File: src/rtl/md_reservation_station.sv
// Multiply/divide reservation station: buffers issued ops, snoops the CDB, and dispatches one
// ready op at a time over a start/done handshake. Define RS_STATS_EN for dispatch/stall counters.
module md_reservation_station #(
    parameter int               ENTRIES = 4,
    parameter int               DATA_W  = 32,
    parameter int               TAG_W   = 5,
    parameter logic [TAG_W-1:0] RS_BASE = TAG_W'(8)
) (
    input  logic              clk,
    input  logic              rst,
    input  logic              flush,
    input  logic              issue_valid,
    output logic              issue_ready,
    input  logic [3:0]        issue_ctrl,
    input  logic [TAG_W-1:0]  issue_rd_rob,
    input  logic              issue_qj_v,
    input  logic [TAG_W-1:0]  issue_qj,
    input  logic [DATA_W-1:0] issue_vj,
    input  logic              issue_qk_v,
    input  logic [TAG_W-1:0]  issue_qk,
    input  logic [DATA_W-1:0] issue_vk,
    input  logic              cdb_valid,
    input  logic [TAG_W-1:0]  cdb_tag,
    input  logic [DATA_W-1:0] cdb_data,
    output logic              fu_data_ready,
    output logic [DATA_W-1:0] fu_x,
    output logic [DATA_W-1:0] fu_y,
    output logic [3:0]        fu_ctrl,
    output logic [TAG_W-1:0]  fu_save_no,
    output logic [TAG_W-1:0]  fu_rd_rob,
    input  logic              fu_done,
    output logic [15:0]       stat_dispatch,
    output logic [15:0]       stat_stall
);
    localparam int IDX_W = (ENTRIES > 1) ? $clog2(ENTRIES) : 1;

    typedef enum logic [1:0] {IDLE, START, WAIT} state_t;

    state_t             state;
    logic [ENTRIES-1:0] valid, disp, qj_v, qk_v;
    logic [ENTRIES-1:0] ready, wake_j, wake_k;
    logic [TAG_W-1:0]   qj [ENTRIES];
    logic [TAG_W-1:0]   qk [ENTRIES];
    logic [DATA_W-1:0]  vj [ENTRIES];
    logic [DATA_W-1:0]  vk [ENTRIES];
    logic [3:0]         ctrl [ENTRIES];
    logic [TAG_W-1:0]   rd_rob [ENTRIES];
    logic               free_found, ready_found, seen_low;
    logic [IDX_W-1:0]   free_idx, sel_idx, cur_idx;
    logic               issue_fire, byp_j, byp_k, dispatch, complete;

    // NOTE: every always_comb output gets a default first so no path leaves it unassigned (no latch).
    always_comb begin
        wake_j = '0;
        wake_k = '0;
        ready  = '0;
        for (int i = 0; i < ENTRIES; i++) begin
            wake_j[i] = cdb_valid && valid[i] && qj_v[i] && (qj[i] == cdb_tag);
            wake_k[i] = cdb_valid && valid[i] && qk_v[i] && (qk[i] == cdb_tag);
            ready[i]  = valid[i] && !qj_v[i] && !qk_v[i] && !disp[i];
        end
    end

    // Descending scan so the lowest index wins for both allocation and selection.
    always_comb begin
        free_found  = 1'b0;
        free_idx    = '0;
        ready_found = 1'b0;
        sel_idx     = '0;
        for (int i = ENTRIES - 1; i >= 0; i--) begin
            if (!valid[i]) begin
                free_found = 1'b1;
                free_idx   = IDX_W'(i);
            end
            if (ready[i]) begin
                ready_found = 1'b1;
                sel_idx     = IDX_W'(i);
            end
        end
    end

    assign issue_ready = free_found;
    assign issue_fire  = issue_valid && free_found && !flush;
    assign byp_j       = cdb_valid && issue_qj_v && (issue_qj == cdb_tag);
    assign byp_k       = cdb_valid && issue_qk_v && (issue_qk == cdb_tag);
    assign dispatch    = (state == IDLE) && ready_found;
    assign complete    = (state == WAIT) && fu_done && seen_low;

    // NOTE: the payload array has no reset; only the valid/pending flags decide whether it is meaningful.
    always_ff @(posedge clk) begin
        for (int i = 0; i < ENTRIES; i++) begin
            if (wake_j[i]) vj[i] <= cdb_data;
            if (wake_k[i]) vk[i] <= cdb_data;
        end
        if (issue_fire) begin
            vj[free_idx]     <= byp_j ? cdb_data : issue_vj;
            vk[free_idx]     <= byp_k ? cdb_data : issue_vk;
            qj[free_idx]     <= issue_qj;
            qk[free_idx]     <= issue_qk;
            ctrl[free_idx]   <= issue_ctrl;
            rd_rob[free_idx] <= issue_rd_rob;
        end
    end

    always_ff @(posedge clk) begin
        if (rst || flush) begin
            valid <= '0;
            disp  <= '0;
            qj_v  <= '0;
            qk_v  <= '0;
        end else begin
            qj_v <= qj_v & ~wake_j;
            qk_v <= qk_v & ~wake_k;
            if (dispatch) disp[sel_idx] <= 1'b1;
            if (complete) begin
                valid[cur_idx] <= 1'b0;
                disp[cur_idx]  <= 1'b0;
            end
            // Issue only targets an invalid entry, so it never collides with wake/complete above.
            if (issue_fire) begin
                valid[free_idx] <= 1'b1;
                disp[free_idx]  <= 1'b0;
                qj_v[free_idx]  <= issue_qj_v && !byp_j;
                qk_v[free_idx]  <= issue_qk_v && !byp_k;
            end
        end
    end

    always_ff @(posedge clk) begin
        if (rst || flush) begin
            state         <= IDLE;
            cur_idx       <= '0;
            seen_low      <= 1'b0;
            fu_data_ready <= 1'b0;
            fu_x          <= '0;
            fu_y          <= '0;
            fu_ctrl       <= '0;
            fu_save_no    <= '0;
            fu_rd_rob     <= '0;
        end else begin
            case (state)
                IDLE: if (ready_found) begin
                    cur_idx       <= sel_idx;
                    seen_low      <= 1'b0;
                    fu_data_ready <= 1'b1;
                    fu_x          <= vj[sel_idx];
                    fu_y          <= vk[sel_idx];
                    fu_ctrl       <= ctrl[sel_idx];
                    fu_save_no    <= RS_BASE + TAG_W'(sel_idx);
                    fu_rd_rob     <= rd_rob[sel_idx];
                    state         <= START;
                end
                START: begin
                    fu_data_ready <= 1'b0;
                    state         <= WAIT;
                end
                // A done level still high from the previous op is ignored until it has dropped.
                WAIT: if (fu_done && seen_low) begin
                    fu_data_ready <= 1'b0;
                    state         <= IDLE;
                end else if (!fu_done) begin
                    seen_low <= 1'b1;
                end
                default: state <= IDLE;
            endcase
        end
    end

`ifdef RS_STATS_EN
    logic [15:0] disp_cnt, stall_cnt;

    always_ff @(posedge clk) begin
        if (rst) begin
            disp_cnt  <= '0;
            stall_cnt <= '0;
        end else begin
            if (dispatch && !flush) disp_cnt <= disp_cnt + 16'd1;
            if (ready_found && state != IDLE) stall_cnt <= stall_cnt + 16'd1;
        end
    end

    assign stat_dispatch = disp_cnt;
    assign stat_stall    = stall_cnt;
`else
    assign stat_dispatch = '0;
    assign stat_stall    = '0;
`endif

endmodule

File: config.mk
export PLATFORM = asap7
export DESIGN_NAME = md_reservation_station
export DESIGN_NICKNAME = d
export VERILOG_FILES = /design/src/rtl/md_reservation_station.sv
export SDC_FILE = /design/constraint.sdc
export NUM_CORES = 1
export LEC_CHECK = 0
export BUFFER_PORTS_ARGS = -buffer_cell BUFx2_ASAP7_75t_R
export CORE_ASPECT_RATIO = 1.4
export CORE_MARGIN = 1
export CORE_UTILIZATION = 40
export CORNER = BC
export DETAILED_ROUTE_END_ITERATION = 7
export REMOVE_ABC_BUFFERS = 1
export SLEW_MARGIN = 5
export SYNTH_ARGS = -nofsm -noshare
export SYNTH_HDL_FRONTEND = slang
export SYNTH_SLANG_ARGS = --single-unit
File: constraint.sdc
# times in ps, capacitances in fF
create_clock -name clk -period 254 [get_ports clk]
set_input_delay 25.4 -clock clk [delete_from_list [all_inputs] [get_ports clk]]
set_output_delay 25.4 -clock clk [all_outputs]
set_load 10 [all_outputs]
* Word-level counts from Yosys, hierarchy flattened
Memories as Yosys holds them, arrays and structs flattened. A register that Yosys moved wholly into a read port is not among the register bits. Cells that the tools add are included.
Word-level totals: register bits after elaboration 27, memory bits (writable) 332, input bits 128, output and inout bits 112, logic and storage cells 183, memories kept 6
Memory list:
- vj | depth 4, width 32, rd ports 1, clocked after memory_dff 1, write ports 5, RTL line 44 | logic [DATA_W-1:0] vj [ENTRIES];
- vk | depth 4, width 32, rd ports 1, clocked after memory_dff 1, write ports 5, RTL line 45 | logic [DATA_W-1:0] vk [ENTRIES];
- qj | depth 4, width 5, rd ports 4, clocked after memory_dff 0, write ports 1, RTL line 42 | logic [TAG_W-1:0] qj [ENTRIES];
- qk | depth 4, width 5, rd ports 4, clocked after memory_dff 0, write ports 1, RTL line 43 | logic [TAG_W-1:0] qk [ENTRIES];
- rd_rob | depth 4, width 5, rd ports 1, clocked after memory_dff 1, write ports 1, RTL line 47 | logic [TAG_W-1:0] rd_rob [ENTRIES];
- ctrl | depth 4, width 4, rd ports 1, clocked after memory_dff 1, write ports 1, RTL line 46 | logic [3:0] ctrl [ENTRIES];
Cells by class: add/subtract/negate cells 1, magnitude comparators 6, equality and inequality tests 16, multiplexer cells 64, bitwise operators 11, reductions and logical operators 70
Operators with widths (number):
- two-way mux 32 bit | 2
- equality test 5 bit | 10
- logical AND 1 bit | 47
- two-way mux 4 bit | 10
- two-way mux 1 bit | 34
- AND 4 bit | 5
- two-way mux 2 bit | 10
- NOT 4 bit | 4
- logical NOT 1 bit | 15
- < comparator 2 x 3 -> 1 bit (second input constant) | 3
- bitwise mux 4 bit | 2
- bitwise OR 4 bit | 2
- demux 1 bit (select 2 bit) | 3
- greater-or-equal comparator 2 x 1 -> 1 bit (second input constant) | 3
- inequality test 2 bit (second input constant) | 3
- one-hot mux 2 bit (3 select lines) | 1
- adder 4 x 2 -> 5 bit (first input constant) | 1
- AND reduction 2 bit | 2
- AND reduction 4 bit | 1
- one-hot mux 1 bit (3 select lines) | 1
- AND reduction 3 bit | 1
- nonzero test 3 bit | 1
- equality test 2 x 1 -> 1 bit (second input constant) | 1
- equality test 2 bit (second input constant) | 1
- 5 further kinds | 5

* Longest topological paths before layout
Gate-level depths: netlist (run 1).
depth after elaboration 20, mapped depth 8, mapped depth without buffers 5

* Worst setup path before layout (run 1)
Ideal clock, no wire load.
path kind reg-to-reg, start reg qj_v[0], end reg fu_ctrl[0], read port of ctrl, data arrival time 199.7 ps, setup slack 39.0 ps, cell stages (with the launch flop) 9, clock period less this slack 215.0 ps, cells stage by stage DFFHQNx1 NAND2x1 OA33x2 BUFx3 AO211x2 INVx1 BUFx2 BUFx2 AO32x1
Between the ends: cells in the longest elaborated chain, start to end 6, elaborated cells between the ends (all ways) 7
RTL lines:
- start: declaration | RTL line 40 | logic [ENTRIES-1:0] valid, disp, qj_v, qk_v;
- start signal: assignment | RTL line 112 | qj_v <= qj_v & ~wake_j;
- start signal: indexed assignment | RTL line 123 | qj_v[free_idx] <= issue_qj_v && !byp_j;
- logical NOT 1 bit * | RTL line 60 | ready[i] = valid[i] && !qj_v[i] && !qk_v[i] && !disp[i];
- logical AND 1 bit * (3 in series) | RTL line 60
- two-way mux 1 bit | RTL line 75 | if (ready[i]) begin
- AND reduction 2 bit (no line)
- end: declaration | RTL line 28 | output logic [3:0] fu_ctrl,
Mark *: on every way between the ends. The rest lies on a longest branch, timed or not. A chain may end at the register's enable or synchronous reset.

==> results.py, run 1 <==
metrics = {
    "setup_path": {
        "critPathKind": "flop to flop",
        "startpoint_type": "flop",
        "critPathArrivalTime_ps": 316,
        "worstPathMaxFanout": 32,
        "required_ps": 319,
        "setup.worst_path.end_class": "flop",
    },
    "clock_tree": {
        "clock_latency_ps": 73,
        "clk_path_buf_depth": 3,
        "cts_tree": "done",
        "htree_levels": 1,
        "clockRootBuffer": "BUFx8",
        "path_clk_slew_ps": 15,
        "cts_made_buffers": 23,
        "cts_sinks": 428,
    },
    "logic_synthesis": {
        "synth_common_cells": "DFFHQNx1, INVx1, AO222x2",
        "ys_seq_elements": 428,
        "synth_xor_area_share_pct": 2.484,
        "synth_comb_area_leader": "compound AO/OA/AOI/OAI gates",
        "synth_cells": 1958,
        "syn_area_um2": 277.6,
        "yosysWarnings": 1,
        "synth_simple_gate_area_share_pct": 9.412,
        "synth_compound_area_share_pct": 32.36,
        "yosysSeqAreaShare_pct": 44.96,
        "synth_adder_area_share_pct": 0,
        "synthFlopType": "DFFHQNx1",
        "synth_cell_type_count": 38,
        "netlist_top_cells_area": "DFFHQNx1, AO222x2, AO21x1",
        "synthArstFlopShare_pct": 0,
        "synth_top_area_cell": "DFFHQNx1",
        "avgSynthCellArea_um2": 0.1418,
        "synth.most_common_cell": "DFFHQNx1",
        "yosysTopAreaCellShare_pct": 44.96,
    },
    "sta": {
        "rsz0062_at_grt": "no",
        "hold_violations": 0,
        "period_share_pct": 98.87,
        "worst_slack_ps": 2.863,
        "hold-worst-slack_ps": 2.652,
        "max_slew.worst_pin.slew_ps": 152.1,
        "skew_ps": 7.678,
        "fin_crit_ps": 251.1,
        "drv_slew": 0,
        "setup_viol": 0,
        "max_freq_ghz": 3.982,
        "maxSlewHeadroom_pct": 52.45,
    },
    "routing": {
        "m4RoutedLength_um": 1049,
        "wl_m2_um": 2872,
        "avgRoutedWirePerCell_um": 2.895,
        "drcViolationCount": 0,
        "drt_iter0_drc": 848,
        "wl_m3_um": 3994,
        "drtAntennaViolNets": 0,
        "postRouteWirelength_um": 8102,
        "highest_layer": "M5",
        "firstDrtPassIters": 5,
        "via_per_inst": 8.114,
        "dr_total_vias": 22710,
    },
    "power_and_ir_drop": {
        "cellPowerDensity_mw_per_mm2": 17790,
        "irDropWorstVdd_v": 0.006873,
        "combPwrFrac_pct": 16.3,
        "leakage_nw": 218.8,
        "netSwitchingPower_mw": 1.536,
        "clkPwrFrac_pct": 32.7,
        "seq_power_share_pct": 51.0,
        "p_sw_share_pct": 25.63,
        "internal-power_mw": 4.457,
    },
    "hold_path": {
        "hp-class": "input pin to flop",
    },
    "finish": {
        "fillerInstances": 3445,
        "finish.utilization_pct": 48.88,
        "syn_to_final_growth_pct": 21.34,
        "nets": 2682,
        "antenna_cells": 0,
        "design_area_um2": 336.8,
        "drive_above_1_share_pct": 45.08,
        "instances_no_fill": 2799,
    },
    "place": {
        "gp_congestion": 0.5648,
        "pre_cts_ws_ps": 5.305,
        "dp.cells": 2298,
        "hpwl_um": 5044,
        "port_buffers": 205,
        "postPlaceCellArea_um2": 293.1,
    },
    "die": {
        "core_um2": 689.1,
        "dieArea_um2": 804.8,
        "die_x_um": 24.26,
        "core.rowCount": 115,
        "start_util_pct": 40.28,
        "fp.dieH_um": 33.17,
        "ioPinCount": 240,
    },
    "run": {
        "drv_cap": 0,
    },
    "outcome": {
        "status": "finished clean",
    },
    "global_route": {
        "grtUsageTotal_pct": 11.67,
        "grt_pass1_vias": 20741,
        "grt_max_degree": 63,
        "grt_pass1_wl_um": 11870,
        "overflow": 0,
    },
}
-- flip-flops by register name, indices dropped and copies added, names as in the netlist, 5 cells and up --
register and count:
rd_rob 20, qj 20, vj 128, fu_x 32, fu_rd_rob 5, vk 128
fu_y 32, ctrl 16, qk 20
-- kinds of logic after synthesis --
group	Yosys count
flops	428
other cells	1
xor+xnor	42
buf+inv	519
compound gates	680
simple gates	288
-- worst max-delay path: stages (launching register included) --
cell	delay, ps
DFFHQNx1	43
XNOR2x2	28
OR4x1	26
OR5x1	42
AND2x4	29
AO222x2	44
BUFx2	14
-- cells in the final DEF, fill, tap and decap left out, types with 4 or more instances in the layout --
master	Yosys	final
AND3x1	10	10
XNOR2x2	18	18
AND2x2	26	26
XNOR2x1	11	11
OA21x2	80	80
BUFx6f	13	37
BUFx3	20	32
AOI22x1	67	67
OR5x1	6	6
OR3x1	14	13
DFFHQNx1	428	428
BUFx16f	0	20
AND2x4	4	4
INVx3	0	5
AO21x1	164	163
OA211x2	5	5
OR4x1	11	11
TIELOx1	1	34
AND4x1	13	11
NAND2x1	79	79
INVx1	322	321
NOR2x1	120	120
AO32x1	79	79
AO222x2	224	224
OAI21x1	16	16
AO221x1	34	34
BUFx2	159	666
XOR2x2	13	13
-- routing by layer --
metal	vias to the layer above	track usage, %
M7	-	0
M6	0	0
M5	0	1.855
M4	192	2.944
M3	1903	24.80
M2	12347	26.95
M1	8268	-
-- power by group through the flow --
stage / Sequential [mW] / Combinational [mW] / Clock [mW]
floorplan: 3.13 / 0.614 / 0
global placement: 3.14 / 0.773 / 0
detailed placement: 3.14 / 0.779 / 0
CTS: 3.06 / 0.965 / 1.97
global route: 3.07 / 1.01 / 2.03
finish: 3.06 / 0.977 / 1.96
-- layout make-up --
class | instances | area, um2 | share of cell area (%)
tie cells | 34 | 1.487 | 0.4415
well taps | 230 | 6.707 | 1.991
inverters | 322 | 14.10 | 4.186
flip-flops and latches | 428 | 124.8 | 37.05
clock inverters | 10 | 1.341 | 0.3982
clock buffers | 30 | 8.748 | 2.597
repair buffers | 735 | 56.75 | 16.85
multi-input cells | 1010 | 122.9 | 36.49
-- metrics by stage --
step                      power (mW)  TNS, ps
after detailed placement       3.922        0
after floorplan                3.741   -25649
after CTS                      5.993        0
after global placement         3.914        0
final                          5.993        0
after global routing           6.109        0
-- repair_timing --
| item | 4_1_cts | 5_1_grt |
|---|---|---|
| setup endpoints to repair | 0 | 0 |
| resized for setup | 0 | 0 |
| setup buffers | 0 | 0 |
| endpoints found under the hold margin | 349 | 15 |
| hold buffers | 453 | 8 |
-- final timing paths --
kind,from,cells past startpoint,slack (ps),endpoint
setup / recovery,qj[0][2],6,3,vj[0][11]
hold / removal,issue_vk[26],4,3,vk[2][26]
setup reg to reg,qj[0][2],6,3,vj[0][11]
hold reg to reg,disp[2],1,43,disp[2]
Note: power is estimated with default switching activity, not from simulation.
==> inputs of run 2 (changes only) <==
- CORE_UTILIZATION: 40 -> 59
- PLACE_DENSITY: default -> 0.82
==> results.py, run 2 (same netlist as run 1, synthesis figures left out) <==
metrics = {
    "finish": {
        "syn_to_final_growth_pct": 20.88,
        "fillerInstances": 1996,
        "final-seq-area_um2": 124.8,
        "antenna_cells": 0,
        "drive_above_1_share_pct": 45.14,
        "final_common_cell": "BUFx2",
        "multi_input_area_um2": 122.9,
        "mostFrequentLayoutCells": "BUFx2, DFFHQNx1, INVx1",
        "reg_top3": "vj x128, vk x128",
        "nets": 2683,
    },
    "global_route": {
        "grt_pass1_vias": 21214,
        "overflow": 0,
        "grt_max_degree": 63,
        "grtUsageTotal_pct": 15.81,
        "grt_pass1_wl_um": 11410,
    },
    "outcome": {
        "violations": "negative hold slack",
        "status": "finished with violations",
    },
    "sta": {
        "max_freq_ghz": 4.058,
        "setup_viol": 0,
        "fin_crit_ps": 246.4,
        "period_share_pct": 97.02,
        "drv_slew": 0,
        "max_slew.worst_pin.slew_ps": 102.7,
        "hold-worst-slack_ps": -1.007,
        "finalSetupTns_ps": 0,
        "maxSlewHeadroom_pct": 67.91,
        "hold_violations": 1,
        "worst_slack_ps": 7.580,
        "skew_ps": 7.717,
    },
    "setup_path": {
        "r2r_slack_ps": 8,
        "startpoint_type": "flop",
        "r2r.worst_path.cells": 7,
        "worstPathMaxFanout": 18,
        "critPathArrivalTime_ps": 311,
        "cp-startpoint": "valid[0]",
        "timing.rr.end": "vk[2][15]",
        "r2r_start": "valid[0]",
        "critPathKind": "flop to flop",
        "setup.worst_path.end_class": "flop",
        "required_ps": 319,
    },
    "clock_tree": {
        "cts_made_buffers": 21,
        "path_clk_slew_ps": 23,
        "clk_path_buf_depth": 3,
        "clock_latency_ps": 72,
        "cts_tree": "done",
        "clockRootBuffer": "BUFx8",
        "cts_sinks": 428,
        "htree_levels": 1,
    },
    "routing": {
        "drtAntennaViolNets": 0,
        "via_per_inst": 8.296,
        "wl_m2_um": 2161,
        "avgRoutedWirePerCell_um": 2.759,
        "m4RoutedLength_um": 1293,
        "dr_total_vias": 22880,
        "wl_m3_um": 3934,
        "drcViolationCount": 0,
        "drt_iter0_drc": 901,
        "firstDrtPassIters": 4,
        "postRouteWirelength_um": 7608,
    },
    "place": {
        "hpwl_um": 4713,
        "port_buffers": 205,
        "gp_congestion": 0.5915,
        "pre_cts_ws_ps": 6.489,
    },
    "die": {
        "dieArea_um2": 562.5,
        "ioPinCount": 240,
        "die_x_um": 20.33,
        "core.rowCount": 94,
        "fp.dieH_um": 27.67,
        "start_util_pct": 59.75,
        "core_um2": 464.6,
    },
    "hold_path": {
        "hp-class": "input pin to flop",
        "hold_depth": 4,
        "hp-start": "issue_vj[23]",
        "hold_end": "vj[0][23]",
    },
    "power_and_ir_drop": {
        "p_total_mw": 5.932,
        "leakage_nw": 219.5,
        "irDropWorstVdd_v": 0.008192,
        "cellPowerDensity_mw_per_mm2": 17680,
    },
    "run": {
        "drv_cap": 0,
    },
}
-- run 2: cell count changes in the layout (fill, tap and decap cells not counted), sizes merged --
cell,before,now
INV,330,327
BUF,765,770
CKINVDC,2,1
-- run 2: final cells by class --
type / count / area share (%)
clock buffer: 32 / 2.598
clock inverter: 6 / 0.2433
inverter: 322 / 4.197
multi-input combinational: 1010 / 36.63
sequential: 428 / 37.20
tap: 188 / 1.634
tie: 34 / 0.4432
timing repair buffer: 738 / 17.06
-- run 2: how the worst max path moves through the flow --
stage | to | slack, ps | depth (start not counted)
3_5_place_dp | vj[0][15] | 6 | 7
5_1_grt | vk[2][15] | -0.7 | 7
4_1_cts | vk[2][17] | 8 | 7
3_3_place_gp | vj[0][29] | 7 | 7
2_1_floorplan | fu_y[8] | -180 | 5
6_report | vk[2][15] | 8 | 7
-- run 2: metal layers --
layer	global-route usage [%]	up-vias	share of wire, %
M1	-	8270	-
M2	33.72	11986	28
M3	35.65	2369	52
M4	4.093	253	17
M5	2.772	2	2.9
M6	0	0	0
M7	0	-	0
-- run 2: timing repair --
action                                  4_1_cts  5_1_grt
setup buffers                                 0        2
endpoints found under the setup margin        0        7
endpoints found under the hold margin       351       17
hold buffers                                442        7
resized for setup                             0        2
-- run 2: per-stage QoR --
step / std cells / hold WS (ps) / cell area, um2 / utilization, %
after floorplan: 1794 / 28.98 / 263.2 / -
after global placement: 2269 / 40.78 / 293.1 / 63.09
after detailed placement: 2269 / 41.22 / 293.1 / 63.09
after CTS: 2749 / 0.02004 / 334.9 / 72.07
after global routing: 2758 / 0.04471 / 335.6 / 72.23
final: 2758 / -1.007 / 335.6 / 72.23
-- run 2: power by group --
part	total, mW	internal (mW)	switching (mW)
registers	3.06	2.88	0.178
clock network	1.90	0.989	0.915
logic	0.967	0.554	0.413
total	5.93	4.43	1.51
-- run 2: worst max-delay path, cell delays in order (launching register included) --
cell and delay, ps:
DFFHQNx2 59, NOR2x1 15, AND4x1 39, AO31x2 27
BUFx3 34, NOR2x1 13, AO221x1 24, BUFx2 14
==> inputs of run 3 (changes only) <==
- BUFFER_PORTS_ARGS: -buffer_cell BUFx2_ASAP7_75t_R -> -buffer_cell BUFx4_ASAP7_75t_R
- SETUP_SLACK_MARGIN: default -> 2.0
==> results.py, run 3 (same netlist as run 1, synthesis figures left out) <==
metrics = {
    "place": {
        "gp_congestion": 0.5947,
        "port_buffers": 205,
        "postPlaceCellArea_um2": 298.6,
        "dp.cells": 2264,
        "hpwl_um": 4712,
    },
    "hold_path": {
        "hp-class": "input pin to flop",
    },
    "routing": {
        "dr_total_vias": 22165,
        "m4RoutedLength_um": 1241,
        "drt_iter0_drc": 943,
        "postRouteWirelength_um": 7377,
        "avgRoutedWirePerCell_um": 2.812,
        "drcViolationCount": 0,
        "drtAntennaViolNets": 0,
        "wl_m2_um": 2204,
        "firstDrtPassIters": 5,
        "wl_m3_um": 3681,
        "via_per_inst": 8.450,
    },
    "setup_path": {
        "worstPathBufferInverterCount": 1,
        "cp_num_cells": 6,
        "crit_slowest_cell": "DFFHQNx1",
        "cpPeakStageDelay_ps": 44,
        "path_cells": "XNOR2x2 -> OR4x1 -> OR5x1 -> AND2x4 -> AO222x2 -> BUFx2",
        "r2r_start": "qj[0][2]",
        "crit_family": "simple AND/OR/NAND/NOR gates",
        "r2r.worst_path.cells": 6,
        "setup.worst_path.end_class": "flop",
        "r2r_slack_ps": 4,
        "startpoint_type": "flop",
        "critPathKind": "flop to flop",
        "cp-startpoint": "qj[0][2]",
        "timing.rr.end": "vj[0][7]",
        "crit_end": "vj[0][7]",
        "required_ps": 317,
        "worstPathMaxFanout": 32,
        "critPathArrivalTime_ps": 314,
    },
    "die": {
        "ioPinCount": 240,
        "core_um2": 464.6,
        "start_util_pct": 59.75,
        "core.rowCount": 94,
        "die_x_um": 20.33,
        "fp.dieH_um": 27.67,
        "dieArea_um2": 562.5,
    },
    "clock_tree": {
        "cts_tree": "done",
        "cts_sinks": 428,
        "clock_latency_ps": 70,
        "cts_made_buffers": 21,
        "path_clk_slew_ps": 18,
        "clk_path_buf_depth": 3,
        "clockRootBuffer": "BUFx8",
        "htree_levels": 1,
    },
    "finish": {
        "nets": 2549,
        "design_area_um2": 331.0,
        "antenna_cells": 0,
        "drive_above_1_share_pct": 42.09,
        "reg_top3": "vj x128, vk x128",
        "syn_to_final_growth_pct": 19.22,
        "fillerInstances": 2106,
        "mostFrequentLayoutCells": "DFFHQNx1, BUFx2, INVx1",
        "final_common_cell": "DFFHQNx1",
        "instances_no_fill": 2623,
    },
    "sta": {
        "max_slew.worst_pin.slew_ps": 143.3,
        "finalSetupTns_ps": 0,
        "max_freq_ghz": 3.994,
        "period_share_pct": 98.57,
        "skew_ps": 7.729,
        "maxSlewHeadroom_pct": 55.21,
        "hold_violations": 0,
        "setup_viol": 0,
        "drv_slew": 0,
        "rsz0062_at_grt": "no",
        "fin_crit_ps": 250.4,
    },
    "global_route": {
        "grt_pass1_vias": 20348,
        "grtUsageTotal_pct": 15.29,
        "grt_max_degree": 66,
        "grt_pass1_wl_um": 11080,
        "overflow": 0,
    },
    "power_and_ir_drop": {
        "combPwrFrac_pct": 16.1,
        "internal-power_mw": 4.335,
        "irDropWorstVdd_v": 0.007830,
        "leakage_nw": 218.9,
        "seq_power_share_pct": 52.8,
        "cellPowerDensity_mw_per_mm2": 17510,
        "clkPwrFrac_pct": 31.1,
        "netSwitchingPower_mw": 1.462,
        "p_sw_share_pct": 25.21,
    },
    "run": {
        "drv_cap": 0,
    },
    "outcome": {
        "status": "finished clean",
    },
}
-- run 3: cell types whose count changed in the layout (fill, tap and decap cells not counted), moves of 2 or more --
cell,previous run,this run
BUFx4f,2,5
BUFx2,656,325
BUFx3,46,41
BUFx4,0,205
BUFx12,5,3
-- run 3: how the worst min path moves through the flow --
stage,from,to,slack (ps),cells past startpoint
finish,cdb_data[17],vk[2][17],2,4
global route,issue_rd_rob[4],rd_rob[1][4],0.07,4
CTS,issue_qj[3],qj[3][3],0.2,4
detailed placement,disp[2],disp[2],41,1
global placement,disp[2],disp[2],40,1
floorplan,issue_ctrl[2],ctrl[0][2],29,1
-- run 3: final cells by class --
class | instances | area (um2) | area share (%)
Sequential cell | 428 | 124.8 | 37.72
Tap cell | 188 | 5.482 | 1.656
Inverter | 322 | 14.08 | 4.256
Clock inverter | 3 | 0.5540 | 0.1674
Tie cell | 34 | 1.487 | 0.4493
Timing Repair Buffer | 604 | 53.30 | 16.11
Multi-Input combinational cell | 1010 | 122.9 | 37.14
Clock buffer | 34 | 8.311 | 2.511
-- run 3: timing repair --
action / in CTS / in global routing
setup buffers: 0 / 1
hold buffers: 315 / 6
resized for setup: 0 / 2
hold endpoints to repair: 345 / 10
setup endpoints to repair: 0 / 13
-- run 3: power groups by stage --
stage	Combinational, mW	Sequential (mW)	Clock (mW)
after floorplan	0.614	3.13	0
after global placement	0.791	3.14	0
after detailed placement	0.804	3.14	0
after CTS	0.921	3.06	1.79
after global routing	0.965	3.07	1.85
final	0.935	3.06	1.80
-- run 3: worst reg2reg max path, stage by stage, from the launching register on --
cell,delay [ps]
DFFHQNx1,44
XNOR2x2,28
OR4x1,26
OR5x1,43
AND2x4,33
AO222x2,56
BUFx2,14
-- run 3: stage by stage --
step                      setup slack, ps  hold WS (ps)  power (mW)  util, %
after global routing                2.031       0.06888       5.882    71.24
final                               3.628         2.418       5.797    71.24
after global placement              14.66         40.28       3.933    64.27
after CTS                           7.380        0.1571       5.774    71.12
after detailed placement            13.78         40.59       3.948    64.27
after floorplan                    -180.2         28.98       3.741        -
-- run 3: routing by layer --
layer	vias up	track usage [%]
M7	-	0
M6	0	0
M5	2	3.115
M4	254	4.030
M3	2295	32.99
M2	11612	33.98
M1	8002	-
